$ cat src/rtl/ram_loader.sv
// Serial-boot loader: builds big-endian words from a framed byte stream, writes each to RAM and reads it back.
// The CPU is held off the RAM port for the whole frame. Checksum, verify and inter-byte timeout faults are flagged.
module ram_loader #(
  parameter logic [7:0] SYNC_BYTE = 8'hA5,
  parameter int unsigned TIMEOUT  = 65535
) (
  input  logic        clk,
  input  logic        reset,
  input  logic [7:0]  rx_data,
  input  logic        rx_valid,
  output logic        rx_ready,
  output logic [15:0] ram_in,
  output logic        ram_load_bar,
  output logic [15:0] ram_address,
  input  logic [15:0] ram_value,
  output logic        cpu_hold,
  output logic        done,
  output logic        err,
  output logic [1:0]  err_code
);

  localparam logic [15:0] LP_TIMEOUT = 16'(TIMEOUT);

  typedef enum logic [3:0] {
    S_IDLE, S_ADDR_HI, S_ADDR_LO, S_LEN_HI, S_LEN_LO, S_DATA_HI, S_DATA_LO,
    S_WRITE, S_VERIFY_RD, S_VERIFY_CMP, S_CSUM, S_FINISH
  } state_t;

  state_t      r_state, w_state_next;
  logic [15:0] r_cur_addr, r_remaining, r_word, r_timer;
  logic [7:0]  r_hi_byte, r_csum;
  logic        r_err;
  logic [1:0]  r_err_code;

  logic        w_xfer, w_wait, w_timeout, w_verify_ok;
  logic [15:0] w_timer_inc, w_len;
  logic [7:0]  w_csum_add;

  assign w_xfer      = rx_valid && rx_ready;
  assign w_wait      = (r_state inside {S_ADDR_HI, S_ADDR_LO, S_LEN_HI, S_LEN_LO,
                                        S_DATA_HI, S_DATA_LO, S_CSUM});
  assign w_timer_inc = r_timer + 16'd1;
  assign w_timeout   = w_wait && !w_xfer && (w_timer_inc == LP_TIMEOUT);
  assign w_csum_add  = r_csum + rx_data;
  assign w_len       = {r_hi_byte, rx_data};
  assign w_verify_ok = (ram_value == r_word);

  assign ram_address = r_cur_addr;
  assign ram_in      = r_word;
  assign cpu_hold    = (r_state != S_IDLE);
  assign err         = r_err;
  assign err_code    = r_err_code;

  always_ff @(posedge clk) begin
    if (reset) r_state <= S_IDLE;
    else       r_state <= w_state_next;
  end

  always_comb begin
    w_state_next = r_state;
    rx_ready     = 1'b0;
    ram_load_bar = 1'b1;
    done         = 1'b0;
    case (r_state)
      S_IDLE: begin
        rx_ready = 1'b1;
        if (w_xfer && rx_data == SYNC_BYTE) w_state_next = S_ADDR_HI;
      end
      S_ADDR_HI: begin rx_ready = 1'b1; if (w_xfer) w_state_next = S_ADDR_LO; end
      S_ADDR_LO: begin rx_ready = 1'b1; if (w_xfer) w_state_next = S_LEN_HI;  end
      S_LEN_HI:  begin rx_ready = 1'b1; if (w_xfer) w_state_next = S_LEN_LO;  end
      S_LEN_LO: begin
        rx_ready = 1'b1;
        if (w_xfer) w_state_next = (w_len == 16'd0) ? S_CSUM : S_DATA_HI;
      end
      S_DATA_HI: begin rx_ready = 1'b1; if (w_xfer) w_state_next = S_DATA_LO; end
      S_DATA_LO: begin rx_ready = 1'b1; if (w_xfer) w_state_next = S_WRITE;   end
      S_WRITE: begin
        ram_load_bar = 1'b0;
        w_state_next = S_VERIFY_RD;
      end
      S_VERIFY_RD: w_state_next = S_VERIFY_CMP;
      S_VERIFY_CMP: begin
        if (!w_verify_ok)              w_state_next = S_IDLE;
        else if (r_remaining == 16'd1) w_state_next = S_CSUM;
        else                           w_state_next = S_DATA_HI;
      end
      S_CSUM: begin
        rx_ready = 1'b1;
        if (w_xfer) w_state_next = (rx_data == r_csum) ? S_FINISH : S_IDLE;
      end
      S_FINISH: begin
        done         = 1'b1;
        w_state_next = S_IDLE;
      end
      default: w_state_next = S_IDLE;
    endcase
    if (w_timeout) w_state_next = S_IDLE;
  end

  always_ff @(posedge clk) begin
    if (reset) begin
      r_cur_addr  <= '0;
      r_remaining <= '0;
      r_word      <= '0;
      r_timer     <= '0;
      r_hi_byte   <= '0;
      r_csum      <= '0;
      r_err       <= 1'b0;
      r_err_code  <= 2'b00;
    end else begin
      // Idle gaps are only timed while a byte is actually awaited.
      if (r_state == S_IDLE || w_xfer) r_timer <= '0;
      else if (w_wait)                 r_timer <= w_timer_inc;

      if (w_xfer) begin
        case (r_state)
          S_IDLE: if (rx_data == SYNC_BYTE) begin
            r_err      <= 1'b0;
            r_err_code <= 2'b00;
            r_csum     <= '0;
          end
          S_ADDR_HI, S_LEN_HI: begin
            r_hi_byte <= rx_data;
            r_csum    <= w_csum_add;
          end
          S_ADDR_LO: begin
            r_cur_addr <= w_len;
            r_csum     <= w_csum_add;
          end
          S_LEN_LO: begin
            r_remaining <= w_len;
            r_csum      <= w_csum_add;
          end
          S_DATA_HI: begin
            r_word[15:8] <= rx_data;
            r_csum       <= w_csum_add;
          end
          S_DATA_LO: begin
            r_word[7:0] <= rx_data;
            r_csum      <= w_csum_add;
          end
          S_CSUM: if (rx_data != r_csum) begin
            r_err      <= 1'b1;
            r_err_code <= 2'b01;
          end
          default: ;
        endcase
      end

      if (r_state == S_VERIFY_CMP) begin
        if (w_verify_ok) begin
          r_cur_addr  <= r_cur_addr + 16'd1;
          r_remaining <= r_remaining - 16'd1;
        end else begin
          r_err      <= 1'b1;
          r_err_code <= 2'b10;
        end
      end

      if (w_timeout) begin
        r_err      <= 1'b1;
        r_err_code <= 2'b11;
      end
    end
  end

endmodule

$ cat config.mk
export PLATFORM = ihp-sg13g2
export DESIGN_NAME = ram_loader
export DESIGN_NICKNAME = d
export VERILOG_FILES = /design/src/rtl/ram_loader.sv
export SDC_FILE = /design/constraint.sdc
export NUM_CORES = 1
export LEC_CHECK = 0
export ABC_AREA = 0
export BUFFER_PORTS_ARGS = -buffer_cell sg13g2_buf_2
export CORE_MARGIN = 22
export CORE_UTILIZATION = 34
export DETAILED_ROUTE_END_ITERATION = 12
export GPL_ROUTABILITY_DRIVEN = 0
export PLACE_DENSITY_LB_ADDON = 0.05
export SYNTH_ARGS = -nofsm -noshare
export SYNTH_HDL_FRONTEND = slang
export SYNTH_SLANG_ARGS = --single-unit
$ cat constraint.sdc
create_clock -name clk -period 1.6 [get_ports clk]
set_input_delay 0.08 -clock clk [delete_from_list [all_inputs] [get_ports clk]]
set_output_delay 0.08 -clock clk [all_outputs]
set_load 0.01 [all_outputs]
$ cat ihp-sg13g2_excerpts/config.mk
# From ihp-sg13g2/config.mk (excerpt)
# The design's config.mk overrides what is set with ?=.
export DONT_USE_CELLS += \
sg13g2_lgcp_1 \
sg13g2_sighold \
sg13g2_slgcp_1 \
sg13g2_dfrbp_2
export IO_PLACER_V ?= Metal2
export IO_PLACER_H ?= Metal3
export MIN_ROUTING_LAYER    ?= Metal2
export MAX_ROUTING_LAYER    ?= Metal5
$ cat ihp-sg13g2_excerpts/tech.lef
# From ihp-sg13g2/lef/sg13g2_tech.lef (excerpt)
LAYER Metal2
  TYPE ROUTING ;
  DIRECTION VERTICAL ;
  PITCH 0.48 ;
  WIDTH 0.20 ;
END Metal2
LAYER Metal3
  TYPE ROUTING ;
  DIRECTION HORIZONTAL ;
  PITCH 0.42 ;
  WIDTH 0.20 ;
END Metal3
LAYER Metal4
  TYPE ROUTING ;
  DIRECTION VERTICAL ;
  PITCH 0.48 ;
  WIDTH 0.20 ;
END Metal4
LAYER Metal5
  TYPE ROUTING ;
  DIRECTION HORIZONTAL ;
  PITCH 0.42 ;
  WIDTH 0.20 ;
END Metal5
# From ihp-sg13g2/lef/sg13g2_stdcell.lef (excerpt)
SITE CoreSite
  CLASS CORE ;
  SIZE 0.48 BY 3.78 ;
END CoreSite
$ cat ihp-sg13g2_excerpts/setRC.tcl
# From ihp-sg13g2/setRC.tcl (excerpt)
# kohm/um and pF/um, for estimates until the routed wires are extracted.
set_layer_rc -layer Metal2 -resistance 2.53519E-03 -capacitance 1.69121E-04
set_layer_rc -layer Metal3 -resistance 1.54329E-03 -capacitance 1.82832E-04
set_layer_rc -layer Metal4 -resistance 6.31424E-04 -capacitance 1.66454E-04
set_layer_rc -layer Metal5 -resistance 6.84051E-04 -capacitance 8.57431E-05
set_wire_rc -signal -resistance 2.07259E-03 -capacitance 1.73072E-04
set_wire_rc -clock -resistance 2.48603E-03 -capacitance 1.44812E-04
$ cat ihp-sg13g2_excerpts/cells.lib
/* An excerpt, not the whole library; the values are those that the flow read. It holds, for a
   selection of cell families, the type with the most instances after synthesis. It also covers part
   of the worst setup path after layout. Some of that path's arcs have their delay table, with only
   the index points near the path's slews and loads. Where several tables fit an arc's edges, the
   slowest sets its delay; tables that set no delay on this path are left out. The other tables are
   samples, cut to their first index points. Everything else is left out. */
/* ihp-sg13g2/lib/sg13g2_stdcell_typ_1p20V_25C.lib */
library (sg13g2_stdcell_typ_1p20V_25C) {
  delay_model : table_lookup;
  capacitive_load_unit (1,pf);
  leakage_power_unit : "1pW";
  time_unit : "1ns";
  voltage_unit : "1V";
  nom_temperature : 25;
  nom_voltage : 1.2;
  operating_conditions (sg13g2_stdcell_typ_1p20V_25C) {
    process : 1;
    temperature : 25;
    voltage : 1.2;
  }
  lu_table_template (TIMING_DELAY_7x7ds1) {
    variable_1 : input_net_transition;
    variable_2 : total_output_net_capacitance;
  }
  power_lut_template (passive_POWER_7x1ds1) {
    variable_1 : input_transition_time;
  }
  cell (sg13g2_a21o_1) {
    area : 12.7008;
    pin (X) {
      direction : "output";
      function : "((A1*A2)+B1)";
      timing () {
        related_pin : "A2";
        timing_sense : positive_unate;
        timing_type : combinational;
        when : "!B1";
        cell_fall (TIMING_DELAY_7x7ds1) {
          index_1 ("0.0186, 0.0966");
          index_2 ("0.001, 0.0234");
          values ( \
            "0.100553, 0.165033", \
            "0.131804, 0.196942" \
          );
        }
      }
    }
    pin (A1) {
      direction : "input";
      capacitance : 0.00271758;
      rise_capacitance : 0.00270998;
      fall_capacitance : 0.00272519;
    }
    pin (A2) {
      direction : "input";
      capacitance : 0.00280734;
      rise_capacitance : 0.00285139;
      fall_capacitance : 0.00276328;
    }
    pin (B1) {
      direction : "input";
      capacitance : 0.00263163;
      rise_capacitance : 0.00269596;
      fall_capacitance : 0.00256731;
    }
  }
  cell (sg13g2_a21oi_1) {
    area : 9.072;
    cell_leakage_power : 114.477;
    pin (Y) {
      direction : "output";
      function : "!((A1*A2)+B1)";
    }
    pin (A1) {
      direction : "input";
      capacitance : 0.00301392;
      rise_capacitance : 0.00298592;
      fall_capacitance : 0.00304192;
    }
    pin (A2) {
      direction : "input";
      capacitance : 0.00304949;
      rise_capacitance : 0.00309582;
      fall_capacitance : 0.00300316;
    }
    pin (B1) {
      direction : "input";
      capacitance : 0.00287829;
      rise_capacitance : 0.0029488;
      fall_capacitance : 0.00280779;
    }
  }
  cell (sg13g2_buf_1) {
    area : 7.2576;
    cell_leakage_power : 110.317;
    pin (X) {
      direction : "output";
      function : "A";
    }
    pin (A) {
      direction : "input";
      capacitance : 0.00226339;
      rise_capacitance : 0.00229273;
      fall_capacitance : 0.00223405;
    }
  }
  cell (sg13g2_buf_8) {
    area : 23.5872;
    pin (X) {
      direction : "output";
      function : "A";
      timing () {
        related_pin : "A";
        timing_sense : positive_unate;
        timing_type : combinational;
        cell_rise (TIMING_DELAY_7x7ds1) {
          index_1 ("0.0186, 0.0966, 0.174");
          index_2 ("0.001, 0.1872");
          values ( \
            "0.0558704, 0.128711", \
            "0.0936785, 0.167695", \
            "0.118276, 0.194256" \
          );
        }
      }
    }
    pin (A) {
      direction : "input";
      capacitance : 0.00856578;
      rise_capacitance : 0.00870885;
      fall_capacitance : 0.00842272;
    }
  }
  cell (sg13g2_dfrbpq_1) {
    area : 48.9888;
    cell_leakage_power : 510.516;
    pin (Q) {
      direction : "output";
      function : "IQ";
      timing () {
        related_pin : "CLK";
        timing_sense : non_unate;
        timing_type : rising_edge;
        cell_rise (TIMING_DELAY_7x7ds1) {
          index_1 ("0.0186, 0.0966");
          index_2 ("0.001, 0.0234");
          values ( \
            "0.156312, 0.221556", \
            "0.193883, 0.259702" \
          );
        }
      }
    }
    pin (CLK) {
      direction : "input";
      capacitance : 0.00276968;
      rise_capacitance : 0.00296935;
      fall_capacitance : 0.00253673;
      internal_power () {
        rise_power (passive_POWER_7x1ds1) {
          index_1 ("0.0186, 0.0966, 0.174");
          values ( \
            "0.0110468, 0.0106605, 0.0106869" \
          );
        }
      }
    }
    pin (D) {
      direction : "input";
      capacitance : 0.00141962;
      rise_capacitance : 0.00140953;
      fall_capacitance : 0.00142972;
    }
    pin (RESET_B) {
      direction : "input";
      capacitance : 0.00508666;
      rise_capacitance : 0.00509659;
      fall_capacitance : 0.00507838;
    }
    ff (IQ,IQN) {
      clear : "RESET_B'";
      clocked_on : "CLK";
      next_state : "D";
    }
  }
  cell (sg13g2_nand2_1) {
    area : 7.2576;
    cell_leakage_power : 81.2456;
    pin (Y) {
      direction : "output";
      function : "!(A*B)";
    }
    pin (A) {
      direction : "input";
      capacitance : 0.00288593;
      rise_capacitance : 0.00292764;
      fall_capacitance : 0.00284422;
    }
    pin (B) {
      direction : "input";
      capacitance : 0.00297812;
      rise_capacitance : 0.00309603;
      fall_capacitance : 0.0028602;
    }
  }
  cell (sg13g2_nor2_1) {
    area : 7.2576;
    cell_leakage_power : 82.9235;
    pin (Y) {
      direction : "output";
      function : "!(A+B)";
    }
    pin (A) {
      direction : "input";
      capacitance : 0.00304068;
      rise_capacitance : 0.00301218;
      fall_capacitance : 0.00306918;
    }
    pin (B) {
      direction : "input";
      capacitance : 0.00291906;
      rise_capacitance : 0.00299277;
      fall_capacitance : 0.00284534;
    }
  }
  cell (sg13g2_xnor2_1) {
    area : 14.5152;
    pin (Y) {
      direction : "output";
      function : "!(A^B)";
      timing () {
        related_pin : "A";
        timing_sense : positive_unate;
        timing_type : combinational;
        when : "B";
        cell_rise (TIMING_DELAY_7x7ds1) {
          index_1 ("0.0186, 0.0966, 0.174");
          index_2 ("0.001, 0.0234");
          values ( \
            "0.0729248, 0.140903", \
            "0.10391, 0.172873", \
            "0.125105, 0.195179" \
          );
        }
      }
    }
    pin (A) {
      direction : "input";
      capacitance : 0.00562179;
      rise_capacitance : 0.00565498;
      fall_capacitance : 0.0055886;
    }
    pin (B) {
      direction : "input";
      capacitance : 0.00508831;
      rise_capacitance : 0.00510961;
      fall_capacitance : 0.00506701;
    }
  }
}
Cells and area after synthesis, for the excerpt's cell types
Cells by type
  dfrbpq_1: number 87, total area 4262.0 um2
  nand2_1: number 69, total area 500.8 um2
  a21oi_1: number 60, total area 544.3 um2
  nor2_1: number 56, total area 406.4 um2
  buf_1: number 32, total area 232.2 um2
  xnor2_1: number 21, total area 304.8 um2
  a21o_1: number 13, total area 165.1 um2
  other types (27): number 310, total area 3325.0 um2
  total: number 648, total area 9740.8 um2

Worst setup path after layout, arc by arc
Loads are pin plus wire capacitance. Wire resistance can move a delay away from a plain table lookup.
Start of the path
  path type: flip-flop to flip-flop
  clock arrival at the launching flip-flop: 0.2984 ns
Arc by arc
  dfrbpq_1: pins CLK to Q, transitions rise to rise, input wire delay 0.0000 ns, slew at the input 0.0292 ns, fanout 3, load capacitance 0.0197 pF, arc delay 0.2158 ns
  xnor2_1: pins A to Y, transitions rise to rise, input wire delay 0.0004 ns, slew at the input 0.0875 ns, fanout 1, load capacitance 0.0050 pF, arc delay 0.1127 ns
  nand4_1: pins D to Y, transitions rise to fall, input wire delay 0.0000 ns, slew at the input 0.0750 ns, fanout 1, load capacitance 0.0080 pF, arc delay 0.1576 ns
  nor4_2: pins B to Y, transitions fall to rise, input wire delay 0.0001 ns, slew at the input 0.1256 ns, fanout 1, load capacitance 0.0041 pF, arc delay 0.1566 ns
  buf_2: pins A to X, transitions rise to rise, input wire delay 0.0000 ns, slew at the input 0.1143 ns, fanout 3, load capacitance 0.0249 pF, arc delay 0.1361 ns
  and2_2: pins A to X, transitions rise to rise, input wire delay 0.0006 ns, slew at the input 0.0626 ns, fanout 2, load capacitance 0.0189 pF, arc delay 0.1332 ns
  buf_8: pins A to X, transitions rise to rise, input wire delay 0.0001 ns, slew at the input 0.0553 ns, fanout 8, load capacitance 0.0572 pF, arc delay 0.0951 ns
  buf_4: pins A to X, transitions rise to rise, input wire delay 0.0021 ns, slew at the input 0.0417 ns, fanout 8, load capacitance 0.0327 pF, arc delay 0.1090 ns
  a21oi_1: pins A1 to Y, transitions rise to fall, input wire delay 0.0002 ns, slew at the input 0.0483 ns, fanout 1, load capacitance 0.0061 pF, arc delay 0.0731 ns
  a21o_1: pins A2 to X, transitions fall to fall, input wire delay 0.0001 ns, slew at the input 0.0578 ns, fanout 1, load capacitance 0.0036 pF, arc delay 0.1239 ns
  a21oi_1: pins A2 to Y, transitions fall to rise, input wire delay 0.0000 ns, slew at the input 0.0292 ns, fanout 1, load capacitance 0.0031 pF, arc delay 0.0710 ns
End of the path
  data arrival time: 1.6863 ns
  required time: 1.7714 ns
  path slack: 0.0851 ns

==> metrics.md <==
| Metric | Value |
|---|---|
| Status | finished, violations left |
| Failing checks | max-fanout violations |
| Clock transition at path regs | 30 ps |
| PortBufs | 65 |
| CORE AREA | around 28000 sq um |
| Family with the most delay on the worst path | simple AND/OR/NAND/NOR gates |
| Leakage | 1020 nW |
| TritonCTS Buffers | 17 |
| Die area | 45500 sq um |
| CTS tree | built |
| Fillers | approximately 1800 |
| Final setup violation count | 0 |
| Synth warn | 1 |
| Total gr overflow | 0 |
| Pin count of the biggest net entering global routing | 17 |
| Setup crit end kind | flip-flop |
| Top-count cell post-synth | dfrbpq_1 |
| Setup Skew | 8.27 ps |
| Worst path max stage delay | approximately 220 ps |
| Cells after DPL | roughly 850 |
| Die width | roughly 210 microns |
| Cell taking the most area after synthesis | dfrbpq_1 |
| Post-layout net count | slightly above 900 |
| Metal4 global-route usage | 0.000688 |
| Metal2 Resource Use GR | 0.183 |
| Largest family of logic cells by synthesized area | simple AND/OR/NAND/NOR gates |
| Final hold viol count | 0 |
| Simple-Gate Fraction of Synth Area | 0.278 |
| Main synth FF type | dfrbpq_1 |
| Final period util | 0.947 |
| Seq/Total Area, Yosys | 0.438 |
| Initial DRC Count | roughly 270 |
| I/O Pins | 66 |
| Area growth, synth to finish | 26.1% |
| Drt total wl | 23000 microns |
| Yosys reg bits | 87 |
| Share of post-route cells with drive strength above 1 | 0.136 |
| Final Non-Filler Cells | roughly 890 |
| Final min period | about 1500 ps |
| XOR/XNOR Fraction of Synth Area | 0.0611 |
| HP Class | in -> reg |
| Drt pass-1 iters | 4 |
| Measured slew at the worst slew-check pin | around 420 ps |
| HPWL Detailed | ~18000 microns |
| Max Clk Rate | ~0.66 GHz |
| Mapped Area | between 9000 and 10000 sq um |
| Compound-Gate Fraction of Synth Area | 0.145 |
| Synth unique cells | 34 |
| GR peak layer | Metal2 |
| Mux cell area share after synthesis | 0.0242 |
| Slew HR | 0.833 |
| Data arrival, critical path | 1690 ps |
| Worst-Skew Late Latency | roughly 300 ps |
| Max-Cap Viols | 0 |
| CP Buf/Inv Count | 3 |
| DIE HEIGHT | around 210 microns |
| Wirelength per Cell | ~26 microns |
| Startpoint type of the worst setup path | flip-flop |
| Syn Inst Count | around 650 |
| Starting density of the core | 0.347 |
| Vias in the first global route | ~5200 |
| Setup TNS | 0 ps |
| Routed vias/inst | 5.82 |
| # Taps | 0 |
| Root Buffer | buf_8 |
| Worst VDD drop | 18.4 mV |
| Slowest CP cell | dfrbpq_1 |
| Required time of the critical path | between 1500 and 2000 ps |
| GR Util Metal3 | 0.102 |
| Inserted Diodes | 0 |
| Global-route wire length before repair | 35300 microns |
| Top cell type's share of synthesized area | 0.438 |
| Register area | roughly 4300 sq um |
| Syn avg cell area | 15.0 sq um |
| Top cells by count, synth | dfrbpq_1, nand2_1, a21oi_1 |
| CP Max Fanout | 8 |
| Routed Antenna Nets | 0 |
| Most used cell, CP | a21oi_1 |
| Setup Crit Path Kind | reg -> reg |
| Clk sinks | slightly below 90 |
| Pwr per Cell Area | roughly 570 nW/um^2 |
| Area of the multi-input gates | ~5000 sq um |
| # DRC | 0 |
| Rows | 44 |
| Area contributors post-synth | dfrbpq_1, a21oi_1, nand2_1 |
| Via count | between 5000 and 6000 |
| Max-slew violation count | 0 |
| H-tree levels | 4 |
| GRT Total Usage | 0.0690 |
| CTS Buffer Depth | 2 |
| Max-fanout violation count | 1 |
| Worst-path cell chain | xnor2_1 > nand4_1 > nor4_2 > buf_2 > and2_2 > buf_8 > buf_4 > a21oi_1 > a21o_1 > a21oi_1 |
| Antenna violations before repair | 0 |
-- placed cells by master, fill, tap and decap left out, types with 6 or more instances in the layout --
master / netlist / layout
nand2_1: 69 / 68
xnor2_1: 21 / 21
a221oi_1: 15 / 15
nand2b_1: 16 / 16
nor3_1: 19 / 18
a21o_1: 13 / 13
tiehi: 1 / 87
a21oi_1: 60 / 59
buf_1: 32 / 88
and2_1: 17 / 16
nor2_1: 56 / 56
xor2_1: 20 / 20
or2_1: 11 / 11
mux2_1: 13 / 13
nor4_1: 12 / 11
inv_1: 23 / 32
buf_16: 0 / 16
nor4_2: 5 / 6
buf_2: 12 / 76
nand4_1: 22 / 22
nor2b_1: 18 / 17
a22oi_1: 20 / 20
nand3_1: 27 / 27
dfrbpq_1: 87 / 86
o21ai_1: 30 / 30
-- cell type report --
type | count | area share
inverter | 24 | 0.0108
clock buffer | 17 | 0.0610
sequential | 87 | 0.347
timing repair buffer | 172 | 0.120
clock inverter | 9 | 0.00399
multi-input combinational | 489 | 0.406
tie | 87 | 0.0514
-- worst reg2reg max path, delay by kind of cell (launching register included) --
kind / cells / stage delay, ps
and+or+nand+nor: 3 / 450
buffers and inverters: 3 / 350
AOI/OAI and AO/OA: 3 / 260
DFF: 1 / 220
xor gates and xnor gates: 1 / 110
-- what timing repair did --
action                                  CTS  global route
pin swaps                                 1            10
endpoints found under the hold margin     2             0
resized for setup                         1            14
setup buffers                             2             5
hold buffers                              1             0
endpoints found under the setup margin   26            24
-- flip-flops by register name (all words and copies together), names as in the netlist, 2 cells and up --
register	flops
err_code	2
r_csum	8
r_hi_byte	8
r_remaining	16
r_state	4
r_timer	16
ram_address	16
ram_in	16
-- cell families after synthesis --
kind of cell / count (synthesis)
other cells: 1
simple gates: 297
xor+xnor: 41
mux: 13
flops: 87
compound gates: 138
buf+inv: 71
-- power breakdown --
part           total (mW)  internal, mW  switching (mW)
combinational        1.39         0.547           0.844
clock                2.24          1.51           0.723
sequential           3.35          3.21           0.144
-- final timing paths --
kind / from / to / slack, ps / cells after the start
worst max-delay path: ram_in[8]$_SDFFE_PP0P_ / ram_address[7]$_SDFF_PP0_ / 90 / 10
worst min-delay path: rx_data[6] / ram_in[6]$_SDFFE_PP0P_ / 130 / 4
worst max register to register: ram_in[8]$_SDFFE_PP0P_ / ram_address[7]$_SDFF_PP0_ / 90 / 10
worst min register to register: err_code[1]$_SDFF_PP0_ / err_code[1]$_SDFF_PP0_ / 300 / 2
-- metal layers --
metal / wire length, microns / part of all wire
Metal4: 619 / 0.027
Metal5: 15 / 0.00065
Metal2: 13100 / 0.57
Metal3: 9210 / 0.40
-- per-stage QoR --
step / instance area, sq um / hold WS (ps) / power (mW) / util / worst slack [ps]
2_1_floorplan: 10400 / 228 / 4.23 / - / 180
3_3_place_gp: 11300 / 233 / 4.72 / 0.403 / -25.4
3_5_place_dp: 11300 / 245 / 4.73 / 0.403 / -124
4_1_cts: 12200 / 110 / 7.01 / 0.433 / 7.29
5_1_grt: 12300 / 126 / 7.30 / 0.437 / -8.59
6_report: 12300 / 128 / 6.98 / 0.437 / 85.1
Note: power is estimated with default switching activity, not from simulation.
